`src/rtl/bram_march_ctrl_pkg.sv`:
```
// Shared types and the march pattern generator for the BRAM self-test.
package bram_march_ctrl_pkg;

  typedef enum logic [2:0] {
    ST_IDLE   = 3'd0,
    ST_WRITE  = 3'd1,
    ST_READ   = 3'd2,
    ST_DRAIN  = 3'd3,
    ST_FINISH = 3'd4
  } state_e;

  // Pattern arithmetic is done at a fixed width; RAM words up to PAT_W bits.
  localparam int PAT_W = 32;
  typedef logic [PAT_W-1:0] pat_t;

  // Word written/expected at address adr: (seed + adr) in pass 0, its
  // bit-inverse in pass 1, truncated to the low 'width' bits.
  function automatic pat_t expected(input pat_t seed, input pat_t adr,
                                    input logic inv, input int unsigned width);
    logic [2*PAT_W-1:0] word;
    logic [2*PAT_W-1:0] mask;
    logic [2*PAT_W-1:0] one;
    one    = '0;
    one[0] = 1'b1;
    word   = {{PAT_W{1'b0}}, seed} + {{PAT_W{1'b0}}, adr};
    if (inv) word = ~word;
    mask = (one << width) - one;
    return pat_t'(word & mask);
  endfunction

endpackage

```
`src/rtl/bram_march_ctrl_if.sv`:
```
// Single-port BRAM bus: the sequencer is master, the RAM is slave.
interface bram_march_ctrl_if #(
  parameter int BITWIDTH_IN  = 12,
  parameter int BITWIDTH_ADR = 6
);
  logic                    RAM_EN;
  logic                    RAM_WE;
  logic [BITWIDTH_ADR-1:0] RAM_ADR;
  logic [BITWIDTH_IN-1:0]  RAM_DIN;
  logic [BITWIDTH_IN-1:0]  RAM_DOUT;

  modport master (
    output RAM_EN, RAM_WE, RAM_ADR, RAM_DIN,
    input  RAM_DOUT
  );

  modport slave (
    input  RAM_EN, RAM_WE, RAM_ADR, RAM_DIN,
    output RAM_DOUT
  );
endinterface

```
`src/rtl/bram_march_checker.sv`:
```
// Compare stage of the march test. A read issued in cycle k has its address
// and expected word registered here; the RAM data arriving in cycle k+1 is
// checked against them. Keeps the saturating error count and first failing
// address for the current test.
module bram_march_checker
  import bram_march_ctrl_pkg::*;
#(
  parameter int BITWIDTH_IN  = 12,
  parameter int BITWIDTH_ADR = 6
) (
  input  logic                    clk,
  input  logic                    rst,
  input  logic                    clr,
  input  logic                    rd_issue,
  input  logic [BITWIDTH_ADR-1:0] rd_adr,
  input  logic [BITWIDTH_IN-1:0]  rd_exp,
  input  logic [BITWIDTH_IN-1:0]  rd_data,
  output logic [BITWIDTH_ADR:0]   err_cnt,
  output logic [BITWIDTH_ADR-1:0] first_err_adr,
  output logic                    err_zero_next
);

  localparam logic [BITWIDTH_ADR:0] ERR_MAX = '1;

  logic                    cmp_v_q, cmp_v_d;
  logic [BITWIDTH_ADR-1:0] cmp_adr_q, cmp_adr_d;
  logic [BITWIDTH_IN-1:0]  cmp_exp_q, cmp_exp_d;
  logic [BITWIDTH_ADR:0]   err_cnt_q, err_cnt_d;
  logic                    first_seen_q, first_seen_d;
  logic [BITWIDTH_ADR-1:0] first_adr_q, first_adr_d;

  // Next-state for the compare pipeline, counter and first-error capture.
  always_comb begin
    cmp_v_d      = rd_issue;
    cmp_adr_d    = cmp_adr_q;
    cmp_exp_d    = cmp_exp_q;
    err_cnt_d    = err_cnt_q;
    first_seen_d = first_seen_q;
    first_adr_d  = first_adr_q;

    if (rd_issue) begin
      cmp_adr_d = rd_adr;
      cmp_exp_d = rd_exp;
    end

    if (cmp_v_q && (rd_data != cmp_exp_q)) begin
      if (err_cnt_q != ERR_MAX) err_cnt_d = err_cnt_q + (BITWIDTH_ADR+1)'(1);
      if (!first_seen_q) begin
        first_seen_d = 1'b1;
        first_adr_d  = cmp_adr_q;
      end
    end

    if (clr) begin
      cmp_v_d      = 1'b0;
      err_cnt_d    = '0;
      first_seen_d = 1'b0;
      first_adr_d  = '0;
    end
  end

  // Compare-stage registers.
  always_ff @(posedge clk or posedge rst) begin
    if (rst) begin
      cmp_v_q      <= 1'b0;
      cmp_adr_q    <= '0;
      cmp_exp_q    <= '0;
      err_cnt_q    <= '0;
      first_seen_q <= 1'b0;
      first_adr_q  <= '0;
    end else begin
      cmp_v_q      <= cmp_v_d;
      cmp_adr_q    <= cmp_adr_d;
      cmp_exp_q    <= cmp_exp_d;
      err_cnt_q    <= err_cnt_d;
      first_seen_q <= first_seen_d;
      first_adr_q  <= first_adr_d;
    end
  end

  // The FSM latches PASS on the same edge as the last compare lands, so it
  // needs the post-update count rather than the registered one.
  assign err_zero_next = (err_cnt_d == '0);
  assign err_cnt       = err_cnt_q;
  assign first_err_adr = first_adr_q;

endmodule

```
`src/rtl/bram_march_ctrl.sv`:
```
// Two-pass write/read-back march sequencer for a single-port BRAM.
// Pass 0 writes and verifies seed+adr, pass 1 its inverse.
//
// state     | meaning
// ----------+------------------------------------------------------
// ST_IDLE   | waiting for START, results held
// ST_WRITE  | writing expected(adr) to every position
// ST_READ   | issuing reads; data checked one cycle later
// ST_DRAIN  | RAM idle while the last read is compared; pick next pass
// ST_FINISH | DONE pulse, PASS valid
module bram_march_ctrl
  import bram_march_ctrl_pkg::*;
#(
  parameter int BITWIDTH_IN   = 12,
  parameter int BITWIDTH_ADR  = 6,
  parameter int NUM_POSITIONS = 2**BITWIDTH_ADR - 4
) (
  input  logic                    CLK_SYS,
  input  logic                    RST,
  input  logic                    START,
  input  logic                    ABORT,
  input  logic [BITWIDTH_IN-1:0]  SEED,
  bram_march_ctrl_if.master       ram,
  output logic                    BUSY,
  output logic                    DONE,
  output logic                    PASS,
  output logic [BITWIDTH_ADR:0]   ERR_CNT,
  output logic [BITWIDTH_ADR-1:0] FIRST_ERR_ADR
);

  if (NUM_POSITIONS < 2 || NUM_POSITIONS > 2**BITWIDTH_ADR) begin : g_bad_positions
    $error("bram_march_ctrl: NUM_POSITIONS out of range");
  end
  if (BITWIDTH_IN > PAT_W) begin : g_bad_width
    $error("bram_march_ctrl: BITWIDTH_IN wider than pattern generator");
  end

  localparam logic [BITWIDTH_ADR-1:0] LAST_ADR = BITWIDTH_ADR'(NUM_POSITIONS - 1);

  state_e                  state_q, state_d;
  logic                    inv_q, inv_d;
  logic [BITWIDTH_ADR-1:0] adr_q, adr_d;
  logic [BITWIDTH_IN-1:0]  seed_q, seed_d;
  logic                    pass_q, pass_d;

  logic                    start_acc;
  logic                    rd_issue;
  logic                    err_zero_next;
  logic                    at_last;
  logic [BITWIDTH_IN-1:0]  exp_word;

  assign exp_word = BITWIDTH_IN'(expected(pat_t'(seed_q), pat_t'(adr_q), inv_q, BITWIDTH_IN));
  assign at_last  = (adr_q == LAST_ADR);

  // Next-state, address walk and pass selection; ABORT overrides everything.
  always_comb begin
    state_d   = state_q;
    inv_d     = inv_q;
    adr_d     = adr_q;
    seed_d    = seed_q;
    pass_d    = pass_q;
    start_acc = 1'b0;
    rd_issue  = 1'b0;

    case (state_q)
      ST_IDLE: begin
        if (START) begin
          start_acc = 1'b1;
          seed_d    = SEED;
          pass_d    = 1'b0;
          inv_d     = 1'b0;
          adr_d     = '0;
          state_d   = ST_WRITE;
        end
      end
      ST_WRITE: begin
        if (at_last) begin
          adr_d   = '0;
          state_d = ST_READ;
        end else begin
          adr_d = adr_q + BITWIDTH_ADR'(1);
        end
      end
      ST_READ: begin
        rd_issue = 1'b1;
        if (at_last) state_d = ST_DRAIN;
        else         adr_d   = adr_q + BITWIDTH_ADR'(1);
      end
      ST_DRAIN: begin
        adr_d = '0;
        if (!inv_q) begin
          inv_d   = 1'b1;
          state_d = ST_WRITE;
        end else begin
          pass_d  = err_zero_next;
          state_d = ST_FINISH;
        end
      end
      ST_FINISH: begin
        inv_d   = 1'b0;
        state_d = ST_IDLE;
      end
      default: state_d = ST_IDLE;
    endcase

    if (ABORT && (state_q != ST_IDLE)) begin
      state_d  = ST_IDLE;
      inv_d    = 1'b0;
      adr_d    = '0;
      pass_d   = 1'b0;
      rd_issue = 1'b0;
    end
  end

  // Sequencer state registers.
  always_ff @(posedge CLK_SYS or posedge RST) begin
    if (RST) begin
      state_q <= ST_IDLE;
      inv_q   <= 1'b0;
      adr_q   <= '0;
      seed_q  <= '0;
      pass_q  <= 1'b0;
    end else begin
      state_q <= state_d;
      inv_q   <= inv_d;
      adr_q   <= adr_d;
      seed_q  <= seed_d;
      pass_q  <= pass_d;
    end
  end

  bram_march_checker #(
    .BITWIDTH_IN  (BITWIDTH_IN),
    .BITWIDTH_ADR (BITWIDTH_ADR)
  ) u_checker (
    .clk           (CLK_SYS),
    .rst           (RST),
    .clr           (start_acc),
    .rd_issue      (rd_issue),
    .rd_adr        (adr_q),
    .rd_exp        (exp_word),
    .rd_data       (ram.RAM_DOUT),
    .err_cnt       (ERR_CNT),
    .first_err_adr (FIRST_ERR_ADR),
    .err_zero_next (err_zero_next)
  );

  // RAM port and status are pure decodes of registered state, so reset
  // drops RAM_EN immediately without a clock.
  assign ram.RAM_EN  = (state_q == ST_WRITE) || (state_q == ST_READ);
  assign ram.RAM_WE  = (state_q == ST_WRITE);
  assign ram.RAM_ADR = adr_q;
  assign ram.RAM_DIN = (state_q == ST_WRITE) ? exp_word : '0;
  assign BUSY        = (state_q != ST_IDLE);
  assign DONE        = (state_q == ST_FINISH);
  assign PASS        = pass_q;

endmodule
```
`src/flat_wrapper.sv`:
```
// flat-port wrapper written by rule: the top's interface ports become plain ports
module bram_march_ctrl_flat import bram_march_ctrl_pkg::*;
#(
  parameter int BITWIDTH_IN   = 12,
  parameter int BITWIDTH_ADR  = 6,
  parameter int NUM_POSITIONS = 2**BITWIDTH_ADR - 4
)
  (CLK_SYS, RST, START, ABORT, SEED, BUSY, DONE, PASS, ERR_CNT, FIRST_ERR_ADR, ram_RAM_EN, ram_RAM_WE, ram_RAM_ADR, ram_RAM_DIN, ram_RAM_DOUT);
  bram_march_ctrl_if #(.BITWIDTH_IN(BITWIDTH_IN), .BITWIDTH_ADR(BITWIDTH_ADR)) ram_i ();
  input  logic CLK_SYS;
  input  logic RST;
  input  logic START;
  input  logic ABORT;
  input  logic [BITWIDTH_IN-1:0] SEED;
  output logic BUSY;
  output logic DONE;
  output logic PASS;
  output logic [BITWIDTH_ADR:0] ERR_CNT;
  output logic [BITWIDTH_ADR-1:0] FIRST_ERR_ADR;
  output wire logic [$bits(ram_i.RAM_EN)-1:0] ram_RAM_EN;
  output wire logic [$bits(ram_i.RAM_WE)-1:0] ram_RAM_WE;
  output wire logic [$bits(ram_i.RAM_ADR)-1:0] ram_RAM_ADR;
  output wire logic [$bits(ram_i.RAM_DIN)-1:0] ram_RAM_DIN;
  input wire logic [$bits(ram_i.RAM_DOUT)-1:0] ram_RAM_DOUT;
  assign ram_RAM_EN = ram_i.RAM_EN;
  assign ram_RAM_WE = ram_i.RAM_WE;
  assign ram_RAM_ADR = ram_i.RAM_ADR;
  assign ram_RAM_DIN = ram_i.RAM_DIN;
  assign ram_i.RAM_DOUT = ram_RAM_DOUT;
  bram_march_ctrl #(.BITWIDTH_IN(BITWIDTH_IN), .BITWIDTH_ADR(BITWIDTH_ADR), .NUM_POSITIONS(NUM_POSITIONS)) u_core (.CLK_SYS(CLK_SYS), .RST(RST), .START(START), .ABORT(ABORT), .SEED(SEED), .ram(ram_i), .BUSY(BUSY), .DONE(DONE), .PASS(PASS), .ERR_CNT(ERR_CNT), .FIRST_ERR_ADR(FIRST_ERR_ADR));
endmodule
```
`config.mk`:
```
export PLATFORM = asap7
export DESIGN_NAME = bram_march_ctrl_flat
export DESIGN_NICKNAME = d
export VERILOG_FILES = /design/src/rtl/bram_march_ctrl_pkg.sv /design/src/rtl/bram_march_ctrl_if.sv /design/src/rtl/bram_march_checker.sv /design/src/rtl/bram_march_ctrl.sv /design/src/flat_wrapper.sv
export SDC_FILE = /design/constraint.sdc
export NUM_CORES = 1
export LEC_CHECK = 0
export ABC_AREA = 1
export ABC_CLOCK_PERIOD_IN_PS = 720
export CAP_MARGIN = 5
export CORE_MARGIN = 2
export CORE_UTILIZATION = 35
export CORNER = BC
export CTS_BUF_LIST = BUFx2_ASAP7_75t_R
export CTS_CLUSTER_SIZE = 28
export DETAILED_ROUTE_END_ITERATION = 8
export DONT_BUFFER_PORTS = 1
export PLACE_DENSITY_LB_ADDON = 0.12
export SLEW_MARGIN = 10
export SYNTH_ARGS = -nofsm -noshare
export SYNTH_HDL_FRONTEND = slang
export SYNTH_SLANG_ARGS = --single-unit
```
`constraint.sdc`:
```
# times in ps, capacitances in fF
create_clock -name CLK_SYS -period 720 [get_ports CLK_SYS]
set_input_delay 144 -clock CLK_SYS [delete_from_list [all_inputs] [get_ports CLK_SYS]]
set_output_delay 144 -clock CLK_SYS [all_outputs]
set_load 2 [all_outputs]
```
==> results.md, run 1 <==
- Status: finished clean
- DR WL/cell: between 2 and 2.5 µm
- Worst path required time: between 500 and 600 ps
- Final #Nets: around 470
- Vias per cell: around 6.3
- Peak VDD IR: around 0.0021 V
- Postcts setup bufs: 0
- CP startpoint kind: flip-flop
- Prevailing post-synth register cell: DFFASRHQNx1
- Largest net degree at the start of global routing: 57
- Initial detailed-routing violation count: 70
- CP Max Fanout: 5
- Endpoints failing hold: 0
- Synth top area share: 39.6%
- CP Buf/Inv Count: 1
- Ant. Diodes: 0
- Max Cap Viol: 0
- Setup violators final: 0
- Mapped Cells: just under 400
- Yosys Warn Count: 1
- Hpwl dp: 931 µm
- Clk_skew: 5.52 ps
- # clock sinks: 56
- Yosys cell types: 32
- Actual slew at the worst max-slew pin: between 100 and 150 ps
- Routed Antenna Nets: 0
- CTS Buffer Depth: 2
- Core area: about 150 µm²
- Pwr Density: approximately 11000 nW/µm²
- Finished Cell Area: between 50 and 60 µm²
- Largest area contributor in the netlist: DFFASRHQNx1
- Crit path max-delay family: flip-flops
- Max-slew violation count: 0
- Final GP Congestion: 0.546
- Cts hold-fix bufs: 0
- Crit path to: ram_RAM_DIN[8]
- Post-layout min period: between 400 and 500 ps
- Row Count: between 40 and 50
- Drt total wl: 1140 µm
- Area contributors post-synth: DFFASRHQNx1 40%, NOR2x1 9.8%, XOR2x2 8.7%
- Die area: between 200 and 300 µm²
- Fill count: roughly 770
- R2R Setup Slk: 471 ps
- Reg-to-reg endpoint: u_core.u_checker.first_err_adr[5]
- HP Class: flip-flop to flip-flop
- Reg clk slew, reported paths: between 40 and 50 ps
- CP startpoint: u_core.ram.RAM_ADR[0]
- CTS buffer count: 5
- Stages on worst setup path: 10
- Cell Area, Placed: ~58 µm²
- FFs w/ async S/R, synth: 100%
- Remaining global-route overflow: 0
- Vias in the first global route: between 3000 and 4000
- Initial Utilization: 35.8%
- Die H: 16.4 µm
- Critical path, cell by cell: NOR2x1 -> INVx1 -> FAx1 -> AO21x1 -> AO21x1 -> NAND2x1 -> AO21x1 -> NOR2x1 -> XNOR2x2 -> NOR2x1
- Top cells by count, synth: 60 x NOR2x1, 56 x DFFASRHQNx1, 55 x INVx1
- Final period utilization: 57.7%
- Die width: between 15 and 20 µm
- Detailed-router iteration count before antenna repair: 4
- TritonCTS clock tree: built
- Leakage power: 29.3 nW
- Crit Path Class: flip-flop to primary output
- Ports: 64
- H-Tree Depth: 2
- Share of layout cells above drive strength 1: around 21%
- Syn avg cell area: approximately 0.14 µm²
- Synthesized cell area: between 50 and 60 µm²
- Post-synthesis register bit count: 56
- Unrepaired setup endpoints after global routing: false
- R2R cell count: 6
- First-pass GRT wire length: approximately 1800 µm
- Fmax: between 2000 and 2500 MHz
- Synth-to-Final Area Change: 9.74%
- Total Routing Usage GR: ~5.2%
- Post-CTS sizing: 0
- R2R Path Start: u_core.state_q[2]
- Port Buffers: 0
- Worst-skew pair later-pin latency: approximately 46 ps
- Setup_tns: 0 ps
- Fraction of the yosys area taken by sequential cells: between 30% and 40%
- Routed vias: between 3000 and 4000
- Crit path arrival time: around 270 ps
- Root Buffer: BUFx2
- DRC: 0
- Setup crit end kind: primary output
- Slew headroom: between 50% and 60%
- Cell with the most instances after synthesis: NOR2x1
- Crit-path max cell delay: roughly 63 ps
- CP max-delay cell: DFFASRHQNx1
==> registers in the layout, summed over array words and instances, names as in the netlist <==
signal / flops
u_core.seed_q: 12
u_core.u_checker.cmp_exp_q: 12
u_core.u_checker.err_cnt: 7
u_core.ram.RAM_ADR: 6
u_core.u_checker.cmp_adr_q: 6
u_core.u_checker.first_err_adr: 6
u_core.state_q: 3
u_core.PASS: 1
u_core.inv_q: 1
u_core.u_checker.cmp_v_q: 1
u_core.u_checker.first_seen_q: 1
==> worst min-delay path: cells and delay by family, from the launching register on <==
family | cells | cell delay [ps]
flip-flops | 1 | 48
buffers and inverters | 1 | 6
AO/OA/AOI/OAI | 1 | 14
==> power breakdown <==
part	switching (mW)	internal [mW]	total, mW
sequential	0.0471	0.159	0.206
combinational	0.196	0.183	0.379
clock	0.0409	0.0129	0.0538
==> routing by layer <==
metal	routed length [µm]	GRT usage, %
M7	0	0
M6	0	0
M5	49	1.46
M4	115	2.48
M3	541	10.6
M2	437	11.0
==> through the flow <==
stage          instances  worst slack, ps  utilization [%]  hold slack [ps]  total power, mW
2_1_floorplan        446              372                -             44.0            0.557
3_3_place_gp         528              360             38.8             46.7            0.592
3_5_place_dp         528              358             38.8             47.2            0.593
4_1_cts              536              301             39.3             47.6            0.646
5_1_grt              536              290             39.3             47.7            0.667
6_report             536              305             39.3             44.9            0.639
==> how the worst min path moves through the flow <==
stage | from | to | slack, ps | depth (start not counted)
after floorplan | u_core.u_checker.cmp_exp_q[0] | u_core.u_checker.cmp_exp_q[0] | 44 | 1
after global placement | u_core.u_checker.cmp_exp_q[0] | u_core.u_checker.cmp_exp_q[0] | 47 | 1
after detailed placement | u_core.u_checker.cmp_exp_q[0] | u_core.u_checker.cmp_exp_q[0] | 47 | 1
after CTS | u_core.u_checker.cmp_adr_q[1] | u_core.u_checker.first_err_adr[1] | 48 | 2
after global routing | u_core.u_checker.cmp_adr_q[1] | u_core.u_checker.first_err_adr[1] | 48 | 2
final | u_core.u_checker.cmp_adr_q[1] | u_core.u_checker.first_err_adr[1] | 45 | 2
==> cells in the final DEF, fill, tap and decap left out, drive strengths merged, types with 3 or more instances in the layout <==
master and instances:
NOR2 63, INV 62, DFFASRHQN 56, TIEHI 56, AO21 37, XOR2 29, AOI21 24, NAND2 23
AND2 21, AND3 16, XNOR2 15, OAI21 13, AO22 7, BUF 7, OA21 4, OR4 3
NAND3 3
==> kinds of logic (layout without fill, tap and decap cells) <==
family | Yosys count | after routing | share of synthesized area (%)
other cells | 1 | 56 | 0.0816
flops | 56 | 56 | 39.6
buf+inv | 70 | 70 | 6.64
simple gates | 131 | 131 | 22.7
fa+ha+maj | 1 | 1 | 0.381
xor+xnor | 44 | 44 | 13.2
compound gates | 88 | 88 | 17.5
==> cell type report <==
cell class | count | area (µm²) | share of cell area, %
clock buffer | 5 | 0.365 | 0.620
clock inverter | 3 | 0.467 | 0.793
inverter | 60 | 2.74 | 4.66
multi-input combinational | 264 | 28.8 | 48.9
sequential | 56 | 21.2 | 36.1
tap | 90 | 2.62 | 4.46
tie | 56 | 2.45 | 4.16
timing repair buffer | 2 | 0.175 | 0.297
Note: power is estimated with default switching activity, not from simulation.
==> inputs of run 2 (changes only) <==
- ABC_CLOCK_PERIOD_IN_PS: 720 -> 340
- clock period: 720 -> 340 ps (I/O delays scaled with it)
==> run 2 against run 1 <==
  * Cell area about the same
  * Total power rose by 110%
  * Sequential power increased by 110%
  * Worst setup slack got worse by 290 ps
  * Highest routed layer unchanged
  * Clock skew decreased by 0.51 ps
  * Routed wire length down 1.1%
  * Utilization about the same
  * Die area unchanged
  * Clock power up 69%
  * Non-clock buffer count increased by 5
==> results.md, run 2 (synthesized netlist as in run 1, its figures left out) <==
- Slew headroom: 60.5%
- Detailed-router iteration count before antenna repair: 3
- Crit-path max cell delay: about 53 ps
- Final GP Congestion: 0.564
- Critical path, cell by cell: NOR2x1 -> INVx1 -> FAx1 -> AO21x1 -> AO21x2 -> NAND2x1 -> AO21x1 -> NOR2x1 -> XNOR2x2 -> NOR2x1
- Worst-skew pair later-pin latency: between 40 and 50 ps
- Pwr Density: ~23000 nW/µm²
- DR WL/cell: about 2.1 µm
- TritonCTS clock tree: built
- Non-filler cells, final: around 540
- Die H: 16.4 µm
- Initial detailed-routing violation count: 53
- Routed vias: about 3300
- CTS buffer count: 5
- Vias in the first global route: slightly above 3000
- Setup violators final: 0
- Core area: about 150 µm²
- Share of layout cells above drive strength 1: about a fifth
- CP startpoint kind: flip-flop
- Most numerous cell on the critical path: NOR2x1
- Row Count: 45
- Status: finished clean
- Fmax: between 3000 and 4000 MHz
- Clk_skew: around 5 ps
- Reg clk slew, reported paths: 35 ps
- Ant. Diodes: 0
- Worst slack at placement: a little over 50 ps
- H-Tree Depth: 2
- Initial Utilization: 35.8%
- Hpwl dp: between 900 and 1000 µm
- Port Buffers: 0
- Leakage power: 29.6 nW
- Max-slew violation count: 0
- Most frequent cells in the layout: 60 x NOR2x1, 56 x DFFASRHQNx1, 56 x TIEHIx1
- Largest net degree at the start of global routing: 38
- Peak VDD IR: a little under 0.004 V
- Die width: roughly 16 µm
- Vias per cell: between 6 and 7
- Routed Antenna Nets: 0
- Setup crit end kind: primary output
- Most common cell after layout, fill and taps aside: NOR2x1
- Drt total wl: around 1100 µm
- Crit Path Class: flip-flop to primary output
- Min Hold Slack: ~21 ps
- DRC: 0
- Remaining global-route overflow: 0
- Worst path required time: roughly 270 ps
- PnR worst setup slack: between 15 and 20 ps
- Final #Nets: around 480
- HP Class: input pin to flip-flop
- Die area: approximately 270 µm²
- Setup_tns: 0 ps
- Actual slew at the worst max-slew pin: around 130 ps
- CTS Buffer Depth: 2
- Total Routing Usage GR: 5.15%
- CP max-delay cell: DFFASRHQNx1
- Endpoints failing hold: 0
- # clock sinks: 56
- First-pass GRT wire length: 1720 µm
- Ports: 64
- Root Buffer: BUFx2
- Final period utilization: ~95%
- CP Max Fanout: 3
- Max Cap Viol: 0
- Crit path arrival time: around 260 ps
- Synth-to-Final Area Change: 9.82%
- Cts hold-fix bufs: 0
- Post-layout min period: around 320 ps
- Placed cells: 529
==> run 2: cell count changes in the layout (fill, tap and decap cells not counted) <==
cell	change
AO21x1	-1
INVx3	-2
BUFx3	+4
BUFx6f	+1
AO21x2	+1
CKINVDCx5p33	-1
==> run 2: path summary, 6_finish.rpt <==
kind / startpoint / to / slack (ps) / cells after the start
worst max-delay path: u_core.seed_q[0] / ram_RAM_DIN[8] / 16 / 10
worst min-delay path: SEED[10] / u_core.seed_q[10] / 21 / 1
worst max register to register: u_core.state_q[0] / u_core.u_checker.first_err_adr[0] / 95 / 6
worst min register to register: u_core.u_checker.cmp_exp_q[0] / u_core.u_checker.cmp_exp_q[0] / 47 / 1
max in group asynchronous: RST / u_core.seed_q[11] / 234 / 2
min in group asynchronous: RST / u_core.u_checker.err_cnt[0] / 37 / 1
==> run 2: through the flow <==
stage	util, %	total power [mW]	instance area (µm²)
final	39.4	1.34	58.9
after global routing	39.4	1.40	58.9
after CTS	39.2	1.35	58.6
after detailed placement	38.9	1.25	58.1
after global placement	38.9	1.25	58.1
after floorplan	-	1.18	56.0
==> run 2: area by class of cell <==
| type | count | area (µm²) |
|---|---|---|
| timing repair buffer | 7 | 0.671 |
| multi-input combinational | 264 | 28.8 |
| sequential | 56 | 21.2 |
| fill | 779 | 90.7 |
| tap | 90 | 2.62 |
| tie | 56 | 2.45 |
| clock buffer | 5 | 0.365 |
| inverter | 60 | 2.74 |
==> run 2: timing repair <==
| action | 4_1_cts | 5_1_grt |
|---|---|---|
| setup buffers | 1 | 3 |
| setup endpoints to repair | 1 | 1 |
| gates resized for setup | 0 | 1 |
| pin swaps | 0 | 2 |
==> run 2: where the power goes <==
part / internal [mW] / switching (mW)
clock: 0.0202 / 0.0706
sequential: 0.336 / 0.0909
combinational: 0.399 / 0.423
total: 0.755 / 0.584
==> run 2: routing by layer <==
metal  global-route usage (%)  vias to the layer above  wire length (µm)
M4                       2.42                       39                97
M6                          0                        0                 0
M5                       1.87                        0                60
M1                          -                     1286                 -
M7                          0                        -                 0
M3                       10.0                      135               533
M2                       10.9                     1812               440
==> run 2: critical path, delay by kind of cell, from the launching register on <==
family          cells  cell delay (ps)
xor+xnor            1               28
simple gates        4               43
buf+inv             1               11
fa+ha+maj           1               22
flops               1               53
compound gates      3               53
==> inputs of run 3 (changes only) <==
- CORE_ASPECT_RATIO: not set -> 0.5
- PLACE_DENSITY: not set -> 0.63
- PLACE_DENSITY_LB_ADDON: 0.12 -> not set
==> run 3 against run 2 <==
  * Via count rose by 4.4%
  * Global-route usage fell by 0.16 points
  * Flip-flop and latch count did not move
  * Routed wire length fell by 1.8%
  * Largest power group unchanged
  * Highest routed layer unchanged
==> results.md, run 3 (synthesized netlist as in run 1, its figures left out) <==
- Status: finished clean
- Clk_skew: about 4.3 ps
- Pwr Density: ~23000 nW/µm²
- # clock sinks: 56
- Vias in the first global route: 3141
- Ant. Diodes: 0
- Net Sw Power: 0.588 mW
- Crit Path Class: flip-flop to primary output
- R2R Path Start: u_core.state_q[0]
- Peak VDD IR: 0.00441 V
- Most common cell after layout, fill and taps aside: NOR2x1
- Ports: between 60 and 70
- H-Tree Depth: 2
- Hpwl dp: about 900 µm
- CTS Buffer Depth: 2
- Setup violators final: 0
- Leakage power: between 20 and 30 nW
- Worst-skew pair later-pin latency: between 40 and 50 ps
- Top routing layer in use: M5
- Setup crit end kind: primary output
- Clk pwr share: 7.6%
- Hold Path Origin: SEED[4]
- Post-layout min period: 327 ps
- Row Count: 31
- Fmax: between 3000 and 4000 MHz
- Placed cells: roughly 500
- Largest net degree at the start of global routing: 57
- M2 WL: roughly 440 µm
- Max Cap Viol: 0
- Total Routing Usage GR: 4.99%
- Detailed-router iteration count before antenna repair: 4
- DRC: 0
- Die area: roughly 270 µm²
- Port Buffers: 0
- Seq pwr share: between 30% and 40%
- Slew headroom: a little over half
- Worst slack at placement: 53.8 ps
- Unrepaired setup endpoints after global routing: false
- WL M4: between 100 and 150 µm
- CP Max Fanout: 3
- First-pass GRT wire length: roughly 1700 µm
- Routed length on M3: 485 µm
- Max-slew violation count: 0
- Fill count: between 700 and 800
- Die H: between 10 and 15 µm
- Share of layout cells above drive strength 1: a little over a fifth
- Final #Nets: around 480
- Crit path arrival time: 259 ps
- Synth-to-Final Area Change: 8.08%
- Remaining global-route overflow: 0
- Comb pwr share: 60.4%
- TritonCTS clock tree: built
- P_int: ~0.75 mW
- Initial detailed-routing violation count: 73
- Actual slew at the worst max-slew pin: 153 ps
- Routed Antenna Nets: 0
- Non-filler cells, final: just over 500
- Root Buffer: BUFx2
- HP Class: input pin to flip-flop
- Die width: roughly 22 µm
- CP startpoint kind: flip-flop
- Setup_tns: 0 ps
- Endpoints failing hold: 0
- Vias per cell: ~6.7
- CTS buffer count: 5
- Worst path required time: between 200 and 300 ps
- DR WL/cell: roughly 2.2 µm
- Initial Utilization: a little under two fifths
- Post-CTS sizing: 0
- Net switching fraction of the power: between 40% and 50%
- Final period utilization: between 90% and 100%
- Routed vias: about 3400
- PnR worst setup slack: around 13 ps
- Final GP Congestion: ~0.56
- Reg clk slew, reported paths: roughly 36 ps
- Most frequent cells in the layout: 60 x NOR2x1, 56 x DFFASRHQNx1, 56 x TIEHIx1
- Core area: 146 µm²
- CP startpoint: u_core.seed_q[0]
- Drt total wl: approximately 1100 µm
- Cts hold-fix bufs: 0
run 3: cell type report:
type	instances	area [µm²]	share of cell area, %
Tap cell	62	1.81	3.12
Clock buffer	6	0.437	0.755
Multi-Input combinational cell	264	28.8	49.7
Tie cell	56	2.45	4.23
Inverter	60	2.74	4.73
Timing Repair Buffer	5	0.437	0.755
Sequential cell	56	21.2	36.6
Clock inverter	1	0.0583	0.101
run 3: final timing paths:
kind                            cells after the start  slack [ps]                       endpoint
worst max-delay path                               10          13                 ram_RAM_DIN[8]
worst min-delay path                                1          21               u_core.seed_q[4]
worst max register to register                      6          92  u_core.u_checker.cmp_exp_q[7]
worst min register to register                      1          48  u_core.u_checker.cmp_exp_q[0]
max in group asynchronous                           2         257               u_core.seed_q[1]
min in group asynchronous                           2          38    u_core.u_checker.err_cnt[0]
run 3: per-stage QoR:
step	power [mW]	instance area [µm²]	util (%)	hold slack (ps)
after floorplan	1.18	56.0	-	44.0
after global placement	1.24	57.3	39.2	47.1
after CTS	1.35	57.9	39.6	19.2
after global routing	1.40	57.9	39.7	16.0
final	1.34	57.9	39.7	20.6
after detailed placement	1.25	57.3	39.2	47.3
run 3: timing repair:
item,CTS,global route
pin swaps,0,0
endpoints found under the setup margin,1,1
setup buffers,1,1
run 3: per-layer routing:
layer / vias to the layer above / global-route usage, %
M1: 1284 / -
M2: 1896 / 11.2
M6: 0 / 0
M5: 0 / 2.16
M7: - / 0
M3: 181 / 8.94
M4: 56 / 2.28
run 3: worst max-delay path, stage by stage (launching register included):
cell and delay (ps):
DFFASRHQNx1 55, NOR2x1 13, INVx1 10, FAx1 22, AO21x1 17, AO21x1 18, NAND2x1 9, AO21x1 21
NOR2x1 9, XNOR2x2 28, NOR2x1 12
run 3: power groups by stage:
| stage | sequential (mW) | combinational (mW) | clock (mW) |
|---|---|---|---|
| 5_1_grt | 0.438 | 0.851 | 0.112 |
| 3_5_place_dp | 0.440 | 0.807 | 0 |
| 6_report | 0.430 | 0.810 | 0.102 |
| 3_3_place_gp | 0.440 | 0.803 | 0 |
| 4_1_cts | 0.431 | 0.814 | 0.105 |
| 2_1_floorplan | 0.423 | 0.757 | 0 |
